--- src/rtl/mips_div_unit_pkg.sv ---
// Shared types and constants for the EX-stage HI/LO divider.
package mips_div_unit_pkg;

  localparam int DATA_W         = 32;
  localparam int DIV_CYCLES_DEF = 32;

  typedef logic [DATA_W-1:0] data_bus_t;

  typedef enum logic [1:0] {
    DIV_IDLE = 2'd0,
    DIV_BUSY = 2'd1,
    DIV_DONE = 2'd2
  } div_state_e;

endpackage

--- src/rtl/mips_div_unit_div_step.sv ---
// One radix-2 restoring step: trial-subtract the divisor from {rem, next dividend bit}.
module mips_div_unit_div_step
  import mips_div_unit_pkg::*;
(
  input  logic [DATA_W-1:0] rem_i,
  input  logic [DATA_W-1:0] dq_i,
  input  logic [DATA_W-1:0] dvs_i,
  output logic [DATA_W-1:0] rem_o,
  output logic [DATA_W-1:0] dq_o
);

  logic [DATA_W:0] partial;
  logic [DATA_W:0] diff;

  // rem < divisor always holds, so the kept value fits in DATA_W bits.
  always_comb begin
    partial = {rem_i, dq_i[DATA_W-1]};
    diff    = partial - {1'b0, dvs_i};
    if (!diff[DATA_W]) begin
      rem_o = diff[DATA_W-1:0];
    end else begin
      rem_o = partial[DATA_W-1:0];
    end
    dq_o = {dq_i[DATA_W-2:0], ~diff[DATA_W]};
  end

endmodule

--- src/rtl/mips_div_unit.sv ---
// Iterative DIV/DIVU unit for the HI/LO path; stalls EX while busy and honours flush.
module mips_div_unit
  import mips_div_unit_pkg::*;
#(
  parameter int DIV_CYCLES = DIV_CYCLES_DEF
) (
  input  logic              clk,
  input  logic              rst_n,
  input  logic              start,
  input  logic              signed_div,
  input  logic [DATA_W-1:0] dividend,
  input  logic [DATA_W-1:0] divisor,
  input  logic              flush,
  input  logic              stall_all,
  output logic              request_from_ex,
  output logic              done,
  output logic [DATA_W-1:0] quotient,
  output logic [DATA_W-1:0] remainder
);

  localparam int CNT_W = (DIV_CYCLES > 1) ? $clog2(DIV_CYCLES) : 1;
  localparam logic [CNT_W-1:0] LAST_STEP = CNT_W'(DIV_CYCLES - 1);

  div_state_e        state_q, state_d;
  logic [CNT_W-1:0]  cnt_q, cnt_d;
  logic [DATA_W-1:0] rem_q, rem_d;
  logic [DATA_W-1:0] dq_q, dq_d;
  logic [DATA_W-1:0] dvs_q, dvs_d;
  logic              q_neg_q, q_neg_d;
  logic              r_neg_q, r_neg_d;
  logic              done_q, done_d;
  logic [DATA_W-1:0] quotient_q, quotient_d;
  logic [DATA_W-1:0] remainder_q, remainder_d;

  logic [DATA_W-1:0] step_rem;
  logic [DATA_W-1:0] step_dq;

  logic signed [DATA_W-1:0] dividend_s;
  logic signed [DATA_W-1:0] divisor_s;

  assign dividend_s = dividend;
  assign divisor_s  = divisor;

  // The most negative value maps onto itself, i.e. unsigned 2^(DATA_W-1).
  function automatic logic [DATA_W-1:0] magnitude(input logic signed [DATA_W-1:0] x,
                                                  input logic use_sign);
    logic [DATA_W-1:0] ux;
    ux = x;
    return (use_sign && x[DATA_W-1]) ? -ux : ux;
  endfunction

  function automatic logic [DATA_W-1:0] apply_sign(input logic [DATA_W-1:0] m,
                                                   input logic neg);
    return neg ? -m : m;
  endfunction

  mips_div_unit_div_step u_div_step (
    .rem_i (rem_q),
    .dq_i  (dq_q),
    .dvs_i (dvs_q),
    .rem_o (step_rem),
    .dq_o  (step_dq)
  );

  always_comb begin
    state_d     = state_q;
    cnt_d       = cnt_q;
    rem_d       = rem_q;
    dq_d        = dq_q;
    dvs_d       = dvs_q;
    q_neg_d     = q_neg_q;
    r_neg_d     = r_neg_q;
    done_d      = done_q;
    quotient_d  = quotient_q;
    remainder_d = remainder_q;

    case (state_q)
      DIV_IDLE: begin
        if (start && !flush) begin
          rem_d   = '0;
          dq_d    = magnitude(dividend_s, signed_div);
          dvs_d   = magnitude(divisor_s, signed_div);
          q_neg_d = signed_div & (dividend_s[DATA_W-1] ^ divisor_s[DATA_W-1]);
          r_neg_d = signed_div & dividend_s[DATA_W-1];
          cnt_d   = '0;
          // Divide by zero needs no iterations: fixed MIPS-style result.
          if (divisor == '0) begin
            state_d     = DIV_DONE;
            done_d      = 1'b1;
            quotient_d  = '1;
            remainder_d = dividend;
          end else begin
            state_d = DIV_BUSY;
          end
        end
      end
      DIV_BUSY: begin
        if (flush) begin
          state_d = DIV_IDLE;
        end else begin
          rem_d = step_rem;
          dq_d  = step_dq;
          cnt_d = cnt_q + CNT_W'(1);
          if (cnt_q == LAST_STEP) begin
            state_d     = DIV_DONE;
            done_d      = 1'b1;
            quotient_d  = apply_sign(step_dq, q_neg_q);
            remainder_d = apply_sign(step_rem, r_neg_q);
          end
        end
      end
      DIV_DONE: begin
        if (flush || !stall_all) begin
          state_d = DIV_IDLE;
          done_d  = 1'b0;
        end
      end
      default: begin
        state_d = DIV_IDLE;
        done_d  = 1'b0;
      end
    endcase
  end

  always_ff @(posedge clk) begin
    if (!rst_n) begin
      state_q     <= DIV_IDLE;
      cnt_q       <= '0;
      rem_q       <= '0;
      dq_q        <= '0;
      dvs_q       <= '0;
      q_neg_q     <= 1'b0;
      r_neg_q     <= 1'b0;
      done_q      <= 1'b0;
      quotient_q  <= '0;
      remainder_q <= '0;
    end else begin
      state_q     <= state_d;
      cnt_q       <= cnt_d;
      rem_q       <= rem_d;
      dq_q        <= dq_d;
      dvs_q       <= dvs_d;
      q_neg_q     <= q_neg_d;
      r_neg_q     <= r_neg_d;
      done_q      <= done_d;
      quotient_q  <= quotient_d;
      remainder_q <= remainder_d;
    end
  end

  // Low in DONE so EX can advance; forced low while reset is held.
  assign request_from_ex = rst_n &
                           (((state_q == DIV_IDLE) & start & ~flush) | (state_q == DIV_BUSY));
  assign done      = done_q;
  assign quotient  = quotient_q;
  assign remainder = remainder_q;

endmodule

--- config.mk ---
export PLATFORM = ihp-sg13g2
export DESIGN_NAME = mips_div_unit
export DESIGN_NICKNAME = d
export VERILOG_FILES = /design/src/rtl/mips_div_unit_pkg.sv /design/src/rtl/mips_div_unit_div_step.sv /design/src/rtl/mips_div_unit.sv
export SDC_FILE = /design/constraint.sdc
export NUM_CORES = 1
export LEC_CHECK = 0
export ABC_CLOCK_PERIOD_IN_PS = 7500
export BUFFER_PORTS_ARGS = -buffer_cell sg13g2_buf_2
export CAP_MARGIN = 10
export CORE_MARGIN = 30
export CORE_UTILIZATION = 50
export DETAILED_ROUTE_END_ITERATION = 8
export PLACE_DENSITY = 0.76
export SETUP_SLACK_MARGIN = 0.02
export SYNTH_ARGS = -nofsm -noshare
export SYNTH_HDL_FRONTEND = slang
export SYNTH_SLANG_ARGS = --single-unit
--- constraint.sdc ---
create_clock -name clk -period 7.5 [get_ports clk]
set_clock_uncertainty 0.1 [all_clocks]
set_input_delay 0.75 -clock clk [delete_from_list [all_inputs] [get_ports clk]]
set_output_delay 0.75 -clock clk [all_outputs]
set_load 0.02 [all_outputs]
; ---- Yosys cells after proc, flatten, opt, wreduce, memory -nomap -nowiden
; Cells that the tools add are included.
[classes]
n_reduce_logical = 14
bitwise = 9
n_mux = 36
addsub = 6
eq_ne = 9
[op_table]
columns = cell, n
row1 = $mux W32, 17
row2 = $pmux W32 S2, 4
row3 = $neg A32 Y32, 4
row4 = $sub A33 B32 Y33, 1
row5 = $logic_not A32 Y1, 1
row6 = $mux W2, 5
row7 = $mux W5, 2
row8 = $ne A2 B2 Y1 const B, 5
row9 = $pmux W5 S2, 1
row10 = $reduce_and A5 Y1, 2
row11 = $pmux W2 S3, 1
row12 = $reduce_and A3 Y1, 2
row13 = $add A5 B1 Y5 const B, 1
row14 = $and A1 B1 Y1, 5
row15 = $eq A5 B5 Y1 const B, 1
row16 = $mux W1, 5
row17 = $logic_and A1 B1 Y1, 3
row18 = $ne A3 B3 Y1 const B, 1
row19 = $pmux W1 S3, 1
row20 = $eq A2 B1 Y1 const B, 1
row21 = $eq A2 B2 Y1 const B, 1
row22 = $logic_not A1 Y1, 2
row23 = $logic_not A2 Y1, 1
row24 = $not A1 Y1, 2
row25 = other kinds (5), 5
[word_totals]
wordCells = 84
input_bits = 70
regBits = 170

; ---- Longest topological paths before layout
; Gate-level depths: netlist of the first run.
[logic_depth]
depth_word = 7
depth_mapped = 25
mapped_depth_nobuf = 16

; ---- Hierarchy
; From an unflattened synthesis of the first run, not the netlist that was laid out.
[unflattened]
hier_cells = 1797
area_unflattened_um2 = 24094.8
[by_module_without_submodules]
columns = module, area_per_inst_um2, n_inst, cells_per_inst
row1 = mips_div_unit, 19849.2, 1, 1367
row2 = mips_div_unit_div_step, 4245.6, 1, 430

; ---- Least setup slack after synthesis of the first run
; OpenSTA, ideal clock, no wires.
[synth_path]
path_type = input -> register
from = input divisor[1]
to = register quotient_q[20] (netlist: quotient[20])
cell_stages = 21
t_arrival_ps = 3127
path_slack_ps = 4150
setup_ps = 124
path_cell_list = buf_2 > nor4_1 > and4_1 > buf_1 > and4_1 > buf_1 > nand4_1 > nor4_1 > nand2b_1 > or2_1 > nor2_1 > and4_1 > nand2b_1 > nor2b_1 > nand2b_1 > and2_1 > buf_8 > buf_4 > buf_8 > o21ai_1 > a21oi_1
[synth_via]
elab_chain_cells = 3
[synth_lines]
columns = item, line
row1 = from (decl), mips_div_unit.sv:12  ; input logic [DATA_W-1:0] divisor,
row2 = $logic_not A32 Y1, mips_div_unit.sv:87  ; if (divisor == '0) begin
row3 = $ne A2 B2 Y1 (no source line), n/a
row4 = $reduce_and A5 Y1 (no source line), n/a
row5 = to (signal assigned), mips_div_unit.sv:146  ; quotient_q <= quotient_d;
row6 = to (decl), mips_div_unit.sv:32  ; logic [DATA_W-1:0] quotient_q, quotient_d;
; Every way passes these cells.
; A chain may end at the register's enable or synchronous reset.

; ---- Worst setup path after layout of the first run
[layout_path]
from = register dvs_q[0]
to = register remainder_q[31] (netlist: remainder[31])
[layout_via]
elab_chain_cells = 7
[layout_lines]
columns = item, line
row1 = from (decl), mips_div_unit.sv:28  ; logic [DATA_W-1:0] dvs_q, dvs_d;
row2 = from (signal assigned), mips_div_unit.sv:142  ; dvs_q <= dvs_d;
row3 = $sub A33 B32 Y33 *, mips_div_unit_div_step.sv:18  ; diff = partial - {1'b0, dvs_i};
row4 = $mux W32 *, mips_div_unit_div_step.sv:19  ; if (!diff[DATA_W]) begin
row5 = $neg A32 Y32, mips_div_unit.sv:54  ; return neg ? -m : m;
row6 = $mux W32 *, mips_div_unit.sv:54
row7 = $mux W32 *, mips_div_unit.sv:104  ; if (cnt_q == LAST_STEP) begin
row8 = $mux W32 *, mips_div_unit.sv:98  ; if (flush) begin
row9 = $pmux W32 S2 *, mips_div_unit.sv:77  ; case (state_q)
row10 = to (signal assigned), mips_div_unit.sv:147  ; remainder_q <= remainder_d;
row11 = to (decl), mips_div_unit.sv:33  ; logic [DATA_W-1:0] remainder_q, remainder_d;
; Every way passes the cells marked *; elsewhere a longest branch is shown, timed or not. The select of a mux whose other input is x is not followed.

==> key figures, run 1 <==
Outcome
  • Outcome: finished with violations
  • Failing checks: fanout limit

STA
  • Total Neg Setup Slack: 0 ps
  • Max-slew violation count: 0
  • Post-layout min period: 4278 ps
  • Max-fanout violation count: 1
  • Period utilisation layout: 57.04%
  • Fmax: 0.2338 GHz
  • Rel. slew slack: 71.29%
  • Final setup viols: 0
  • RSZ-0062 raised after global routing: no
  • Slack of the critical path: 3222 ps
  • Worst slew pin tran: 719.8 ps
  • Hold Vio Cnt, Final: 0

Synth
  • Cell taking the most area after synthesis: dfrbpq_1
  • Synth area leaders: dfrbpq_1 (32%), nor2_1 (8.1%), xnor2_1 (6.5%)
  • Post-synth top cells: nor2_1 (292), dfrbpq_1 (170), buf_1 (166)
  • Sequential cell area fraction in the yosys report: 32.02%
  • Mean Syn Cell Area: 13.01 sq um
  • Cells after synthesis: 1999
  • Area share of the largest cell type after synthesis: 32.02%
  • Top-count cell post-synth: nor2_1
  • Synthesized area: 26010 sq um
  • Ys flop type: dfrbpq_1
  • FF+latch count, synth: 170
  • Yosys warns: 1
  • Yosys cell types: 36

Layout
  • Diodes inserted: 0
  • Area Overhead vs Synth: 10.00%
  • Multi-input gate area: 14830 sq um
  • Number of nets in the layout: 2310
  • Sequential cell area: 8328 sq um
  • Ratio of cells with drive above 1 in the final layout: 9.030%
  • Fill cells: 2913

Route
  • Final ANT Viol Nets: 0
  • DR WL/cell: 25.80 um
  • Final wirelength: 58000 um
  • Vias per cell: 6.281
  • DR vias: 14120
  • Residual DRC: 0
  • WL Metal2: 27920 um
  • Metal3 routed WL: 26730 um
  • 1st-pass router iterations: 4
  • Metal4 routed WL: 3307 um
  • 1st-iter DRT viols: 819

Clock network
  • Clock root buffer: buf_8
  • Max Root-Sink Buffers: 3
  • Post-cts resize count: 0
  • TritonCTS Buffers: 49
  • Setup Fix Bufs, Post-CTS: 0
  • CTS sink count: 170
  • Clk pin slew, worst setup/hold paths: 30 ps
  • H-Tree Depth: 5
  • Skew-Pair Late Insertion Delay: 380 ps
  • Hold buffers post-CTS: 0
  • CTS tree: done

Setup path
  • CP endpoint: remainder[31]
  • CP dominant cell by count: a21o_1
  • Delay-heaviest family, CP: simple AND/OR/NAND/NOR gates
  • R2R setup slack: 3220 ps
  • CP Class: register to register
  • Slowest stage delay, CP: 540 ps
  • CP endpoint kind: register
  • Worst Path Buf+Inv: 2
  • Crit. Startpoint: dvs_q[0]
  • R2r endpoint: remainder[31]
  • Critical path required time: 7650 ps
  • Crit Reg-Reg Startpoint: dvs_q[0]
  • Slowest cell on the critical path: nor4_1
  • Worst Path Arrival: 4430 ps
  • FF-to-FF path depth: 18
  • CP Launch Type: register
  • WP depth: 18
  • Crit path max fanout: 8
  • Critical-path cell list: nor2b_2 > a221oi_1 > o21ai_1 > a21o_1 > a21o_1 > a21o_1 > nand3_1 > buf_1 > buf_1 > a21oi_1 > o21ai_1 > nor4_1 > nand2_1 > nor4_2 > nand3_1 > or3_1 > a221oi_1 > a21oi_1

GRT
  • Largest net degree at the start of global routing: 17
  • Initial antenna violation count: 0
  • Global-route wire length before repair: 89890 um
  • Total gr overflow: 0
  • All-Layer GR Usage: 8.887%
  • Vias in the first global route: 13780

Floorplan
  • N_taps: 0
  • Starting Density: 50.40%
  • Die H: 288.1 um
  • Num rows: 60
  • Core area: 51600 sq um
  • Die ar.: 82980 sq um
  • Die width: 288.1 um
  • I/O Pins: 136

Job
  • MaxCap Viol Count: 0

Hold path
  • Tightest Hold Check Type: register to register

Placed design
  • Global placement routability congestion: 0.5334
  • HPWL after DPL: 46660 um
  • Worst slack, placed: 3040 ps
  • Port bufs: 135

Power and ir drop
  • Power per cell area: 119.0 nW/um^2
  • Worst VDD drop: 0.003004 V
  • Lkg Pwr: 1.573 uW
worst register-to-register path, delay by kind of cell, from the launching register on:
family,cells,stage delay (ps)
AOI/OAI and AO/OA,9,1520
buffers and inverters,2,360
DFF,1,290
and+or+nand+nor,7,1900
routing by layer:
metal	part of all wire [%]	up-vias	global-route usage (%)
Metal3	46	542	14.71
Metal1	-	7155	-
Metal2	48	6417	21.23
Metal4	5.7	6	0.2797
Metal5	0.078	-	0
layout by cell type, fill, tap and decap left out, drive strengths merged:
cell type | netlist | layout
a21o | 21 | 21
inv | 60 | 70
mux2 | 3 | 3
and4 | 10 | 10
a221oi | 65 | 65
nand4 | 31 | 31
a21oi | 152 | 152
nor3 | 108 | 108
xnor2 | 116 | 116
and2 | 35 | 35
nand2b | 74 | 74
or2 | 21 | 21
dfrbpq | 170 | 170
buf | 267 | 337
nand3 | 47 | 47
nor4 | 35 | 35
nand3b | 16 | 16
or4 | 13 | 13
xor2 | 64 | 64
or3 | 10 | 10
a22oi | 27 | 27
and3 | 17 | 17
nor2 | 293 | 293
o21ai | 153 | 153
nand2 | 153 | 153
nor2b | 37 | 37
tiehi | 1 | 170
area by class of cell:
cell class              count  area share (%)
clock inverters            10          0.1903
tie cells                 170           4.313
flip-flops and latches    170           29.11
multi-input cells        1501           51.83
clock buffers              49           5.257
inverters                  60           1.142
repair buffers            288           8.162
registers in the layout, summed over array words and instances, names as in the netlist:
register   cells
r_neg_q        1
done           1
state_q        2
q_neg_q        1
dvs_q         32
remainder     32
quotient      32
cnt_q          5
rem_q         32
dq_q          32
how the worst min path moves through the flow:
stage / from / slack, ps / cells after the start / endpoint
floorplan: dq_q[30] / 190 / 2 / dq_q[30]
global placement: remainder[0] / 200 / 2 / remainder[0]
detailed placement: remainder[30] / 200 / 2 / remainder[30]
CTS: remainder[30] / 210 / 2 / remainder[30]
global route: quotient[8] / 220 / 2 / quotient[8]
finish: remainder[30] / 210 / 2 / remainder[30]
metrics by stage:
| step | area (sq um) | total power [uW] | instances | utilization [%] | hold slack, ps |
|---|---|---|---|---|---|
| 6_report | 28610 | 3406 | 2248 | 55.44 | 208.1 |
| 5_1_grt | 28610 | 3562 | 2248 | 55.44 | 222.0 |
| 4_1_cts | 28610 | 3400 | 2248 | 55.44 | 209.6 |
| 3_5_place_dp | 27050 | 2442 | 2189 | 52.42 | 201.9 |
| 3_3_place_gp | 27050 | 2414 | 2189 | 52.42 | 195.6 |
| 2_1_floorplan | 27230 | 2235 | 2168 | - | 187.7 |
logic make-up (layout without fill, tap and decap cells):
logic type      Yosys count  in the layout  synth area share [%]
compound gates          418            418                 16.52
mux                       3              3                0.2093
buf+inv                 327            407                 10.94
xor+xnor                180            180                 10.05
simple gates            900            900                 30.23
other cells               1            170               0.02791
flops                   170            170                 32.02
report_power, final:
part	internal, uW	switching (uW)	total [uW]
sequential	1400	77.5	1480
clock	637	318	956
combinational	358	613	971
total	2400	1010	3410
No activity file was read; power rests on OpenSTA's default activity.
==> inputs of run 2 (changes only) <==
- ABC_CLOCK_PERIOD_IN_PS: 7500 -> 3500
- PLACE_DENSITY: 0.76 -> 0.79
- clock period: 7.5 -> 3.5 ns (I/O delays scaled with it)
==> run 2 against run 1 <==
- clock power is 110% higher
- combinational power rose by 130%
- largest power group unchanged
- critical path type unchanged
- the run still ends with fanout limit unresolved
- critical path depth grew 1
- sequential power up 110%
- routed wire length rose by 2.5%
- sequential share of layout area decreased by 0.72 points
==> key figures, run 2 (same netlist as run 1, synthesis figures left out) <==
Layout
  • Multi-input gate area: 14870 sq um (+0.32%)
  • Ratio of cells with drive above 1 in the final layout: 10.44% (+1.4 points)
  • Diodes inserted: 0 (unchanged)
  • Fill cells: 2942 (+1.0%)
  • Number of nets in the layout: 2389 (+3.4%)
  • Commonest non-fill, non-tap cell in the layout: nor2_1
  • Sequential cell area: 8337 sq um (+0.11%)
  • Final instance count without filler cells: 2327 (+3.5%)
  • Area Overhead vs Synth: 12.91%
  • Most frequent cells in the layout: nor2_1 (291), buf_1 (206), tiehi (170)

GRT
  • Largest net degree at the start of global routing: 17 (unchanged)
  • Initial antenna violation count: 0 (unchanged)
  • Vias in the first global route: 13940 (+1.1%)
  • All-Layer GR Usage: 9.082% (+0.20 points)
  • Total gr overflow: 0 (unchanged)
  • Global-route wire length before repair: 91600 um (+1.9%)

Setup path
  • CP Launch Type: register
  • Delay-heaviest family, CP: simple AND/OR/NAND/NOR gates
  • Critical path required time: 3650 ps (-4000 ps)
  • Slowest cell on the critical path: nor4_2
  • Critical-path cell list: nand2b_1 > a221oi_1 > buf_2 > o21ai_1 > buf_1 > a21oi_2 > nor4_1 > nor4_2 > xor2_1 > o21ai_1 > a22oi_1 > nor2_1 > nand4_1 > buf_2 > nor4_2 > nand3_1 > or3_1 > a221oi_1 > a21oi_1
  • CP Class: register to register
  • Worst Path Buf+Inv: 3 (+1)
  • CP endpoint kind: register
  • Worst Path Arrival: 3470 ps (-960 ps)
  • Slowest stage delay, CP: 290 ps (-250 ps)
  • Crit path max fanout: 7 (-1)

Placed design
  • Worst slack, placed: -23.94 ps (-3064 ps)
  • Global placement routability congestion: 0.5455 (+2.3%)
  • Placed insts: 2245 (+2.6%)
  • Port bufs: 135 (unchanged)
  • HPWL after DPL: 47890 um (+2.6%)

Clock network
  • Max Root-Sink Buffers: 3 (unchanged)
  • Hold buffers post-CTS: 0 (unchanged)
  • Skew-Pair Late Insertion Delay: 370 ps (about the same)
  • CTS tree: done
  • Clock root buffer: buf_8
  • TritonCTS Buffers: 49 (unchanged)
  • H-Tree Depth: 5 (unchanged)
  • CTS sink count: 170 (unchanged)
  • Clk pin slew, worst setup/hold paths: 30 ps (about the same)

STA
  • Slack of the critical path: 187.1 ps (-3035 ps)
  • Max-fanout violation count: 1 (unchanged)
  • Rel. slew slack: 83.20% (+12 points)
  • Hold Vio Cnt, Final: 0 (unchanged)
  • Worst slew pin tran: 421.3 ps (-298.5 ps)
  • Worst hold slack: 87.26 ps (-120.8 ps)
  • Post-layout min period: 3313 ps (-964.9 ps)
  • Fmax: 0.3019 GHz (+29%)
  • Period utilisation layout: 94.65% (+38 points)
  • Final setup viols: 0 (unchanged)
  • Max-slew violation count: 0 (unchanged)
  • RSZ-0062 raised after global routing: yes

Floorplan
  • N_taps: 0 (unchanged)
  • Die ar.: 82980 sq um (unchanged)
  • Die width: 288.1 um (unchanged)
  • Num rows: 60 (unchanged)
  • Core area: 51600 sq um (unchanged)
  • Die H: 288.1 um (unchanged)
  • I/O Pins: 136 (unchanged)
  • Starting Density: 50.40% (unchanged)

Route
  • Final ANT Viol Nets: 0 (unchanged)
  • Vias per cell: 6.181 (-1.6%)
  • 1st-iter DRT viols: 967 (+18%)
  • DR vias: 14380 (+1.9%)
  • Final wirelength: 59470 um (+2.5%)
  • Residual DRC: 0 (unchanged)
  • DR WL/cell: 25.56 um (-0.95%)
  • 1st-pass router iterations: 5 (+1)

Outcome
  • Outcome: finished with violations
  • Failing checks: fanout limit

Job
  • MaxCap Viol Count: 0 (unchanged)

Power and ir drop
  • Power per cell area: 253.5 nW/um^2 (+110%)
  • Lkg Pwr: 1.525 uW (-3.0%)
  • Worst VDD drop: 0.004122 V (+37%)

Hold path
  • Tightest Hold Check Type: primary input to register
[run 2: cell count changes in the layout (fill, tap and decap cells not counted), sizes merged]
cell  previous run  this run
buf            337       416
[run 2: worst paths after layout]
path	from	slack, ps	end	depth (start not counted)
max reg2reg	rem_q[0]	190	remainder[31]	19
min	divisor[0]	90	dvs_q[0]	3
min reg2reg	remainder[18]	200	remainder[18]	2
max	rem_q[0]	190	remainder[31]	19
[run 2: worst reg2reg max path, delay by kind of cell (launching register included)]
kind	cells	stage delay [ps]
XOR/XNOR	1	140
AND/OR/NAND/NOR	8	1360
AO/OA/AOI/OAI	7	950
flip-flops	1	280
buffers and inverters	3	380
[run 2: layer usage]
layer,routed length (um),GRT usage (%)
Metal5,42,0
Metal3,26790,14.83
Metal4,3229,0.3509
Metal2,29410,21.88
[run 2: power breakdown]
group / switching [uW] / internal (uW) / total [uW]
Clock: 668 / 1360 / 2030
Combinational: 1360 / 877 / 2240
Sequential: 170 / 3000 / 3170
Total: 2200 / 5240 / 7440
[run 2: cell type report]
class	count	area share [%]
Clock buffer	49	5.122
Clock inverter	10	0.1854
Inverter	60	1.112
Multi-Input combinational cell	1501	50.65
Sequential cell	170	28.39
Tie cell	170	4.201
Timing Repair Buffer	367	10.34
[run 2: metrics by stage]
stage | util [%] | total power [uW] | cell area [sq um] | TNS [ps]
2_1_floorplan | - | 4790 | 27230 | 0
3_3_place_gp | 53.39 | 5267 | 27550 | 0
3_5_place_dp | 53.39 | 5333 | 27550 | -133.8
4_1_cts | 56.41 | 7375 | 29110 | 0
5_1_grt | 56.91 | 7792 | 29370 | -5.092
6_report | 56.91 | 7445 | 29370 | 0
[run 2: what timing repair did]
action / in CTS / in global routing
setup buffers: 0 / 23
gates resized for setup: 0 / 21
endpoints found under the setup margin: 0 / 32
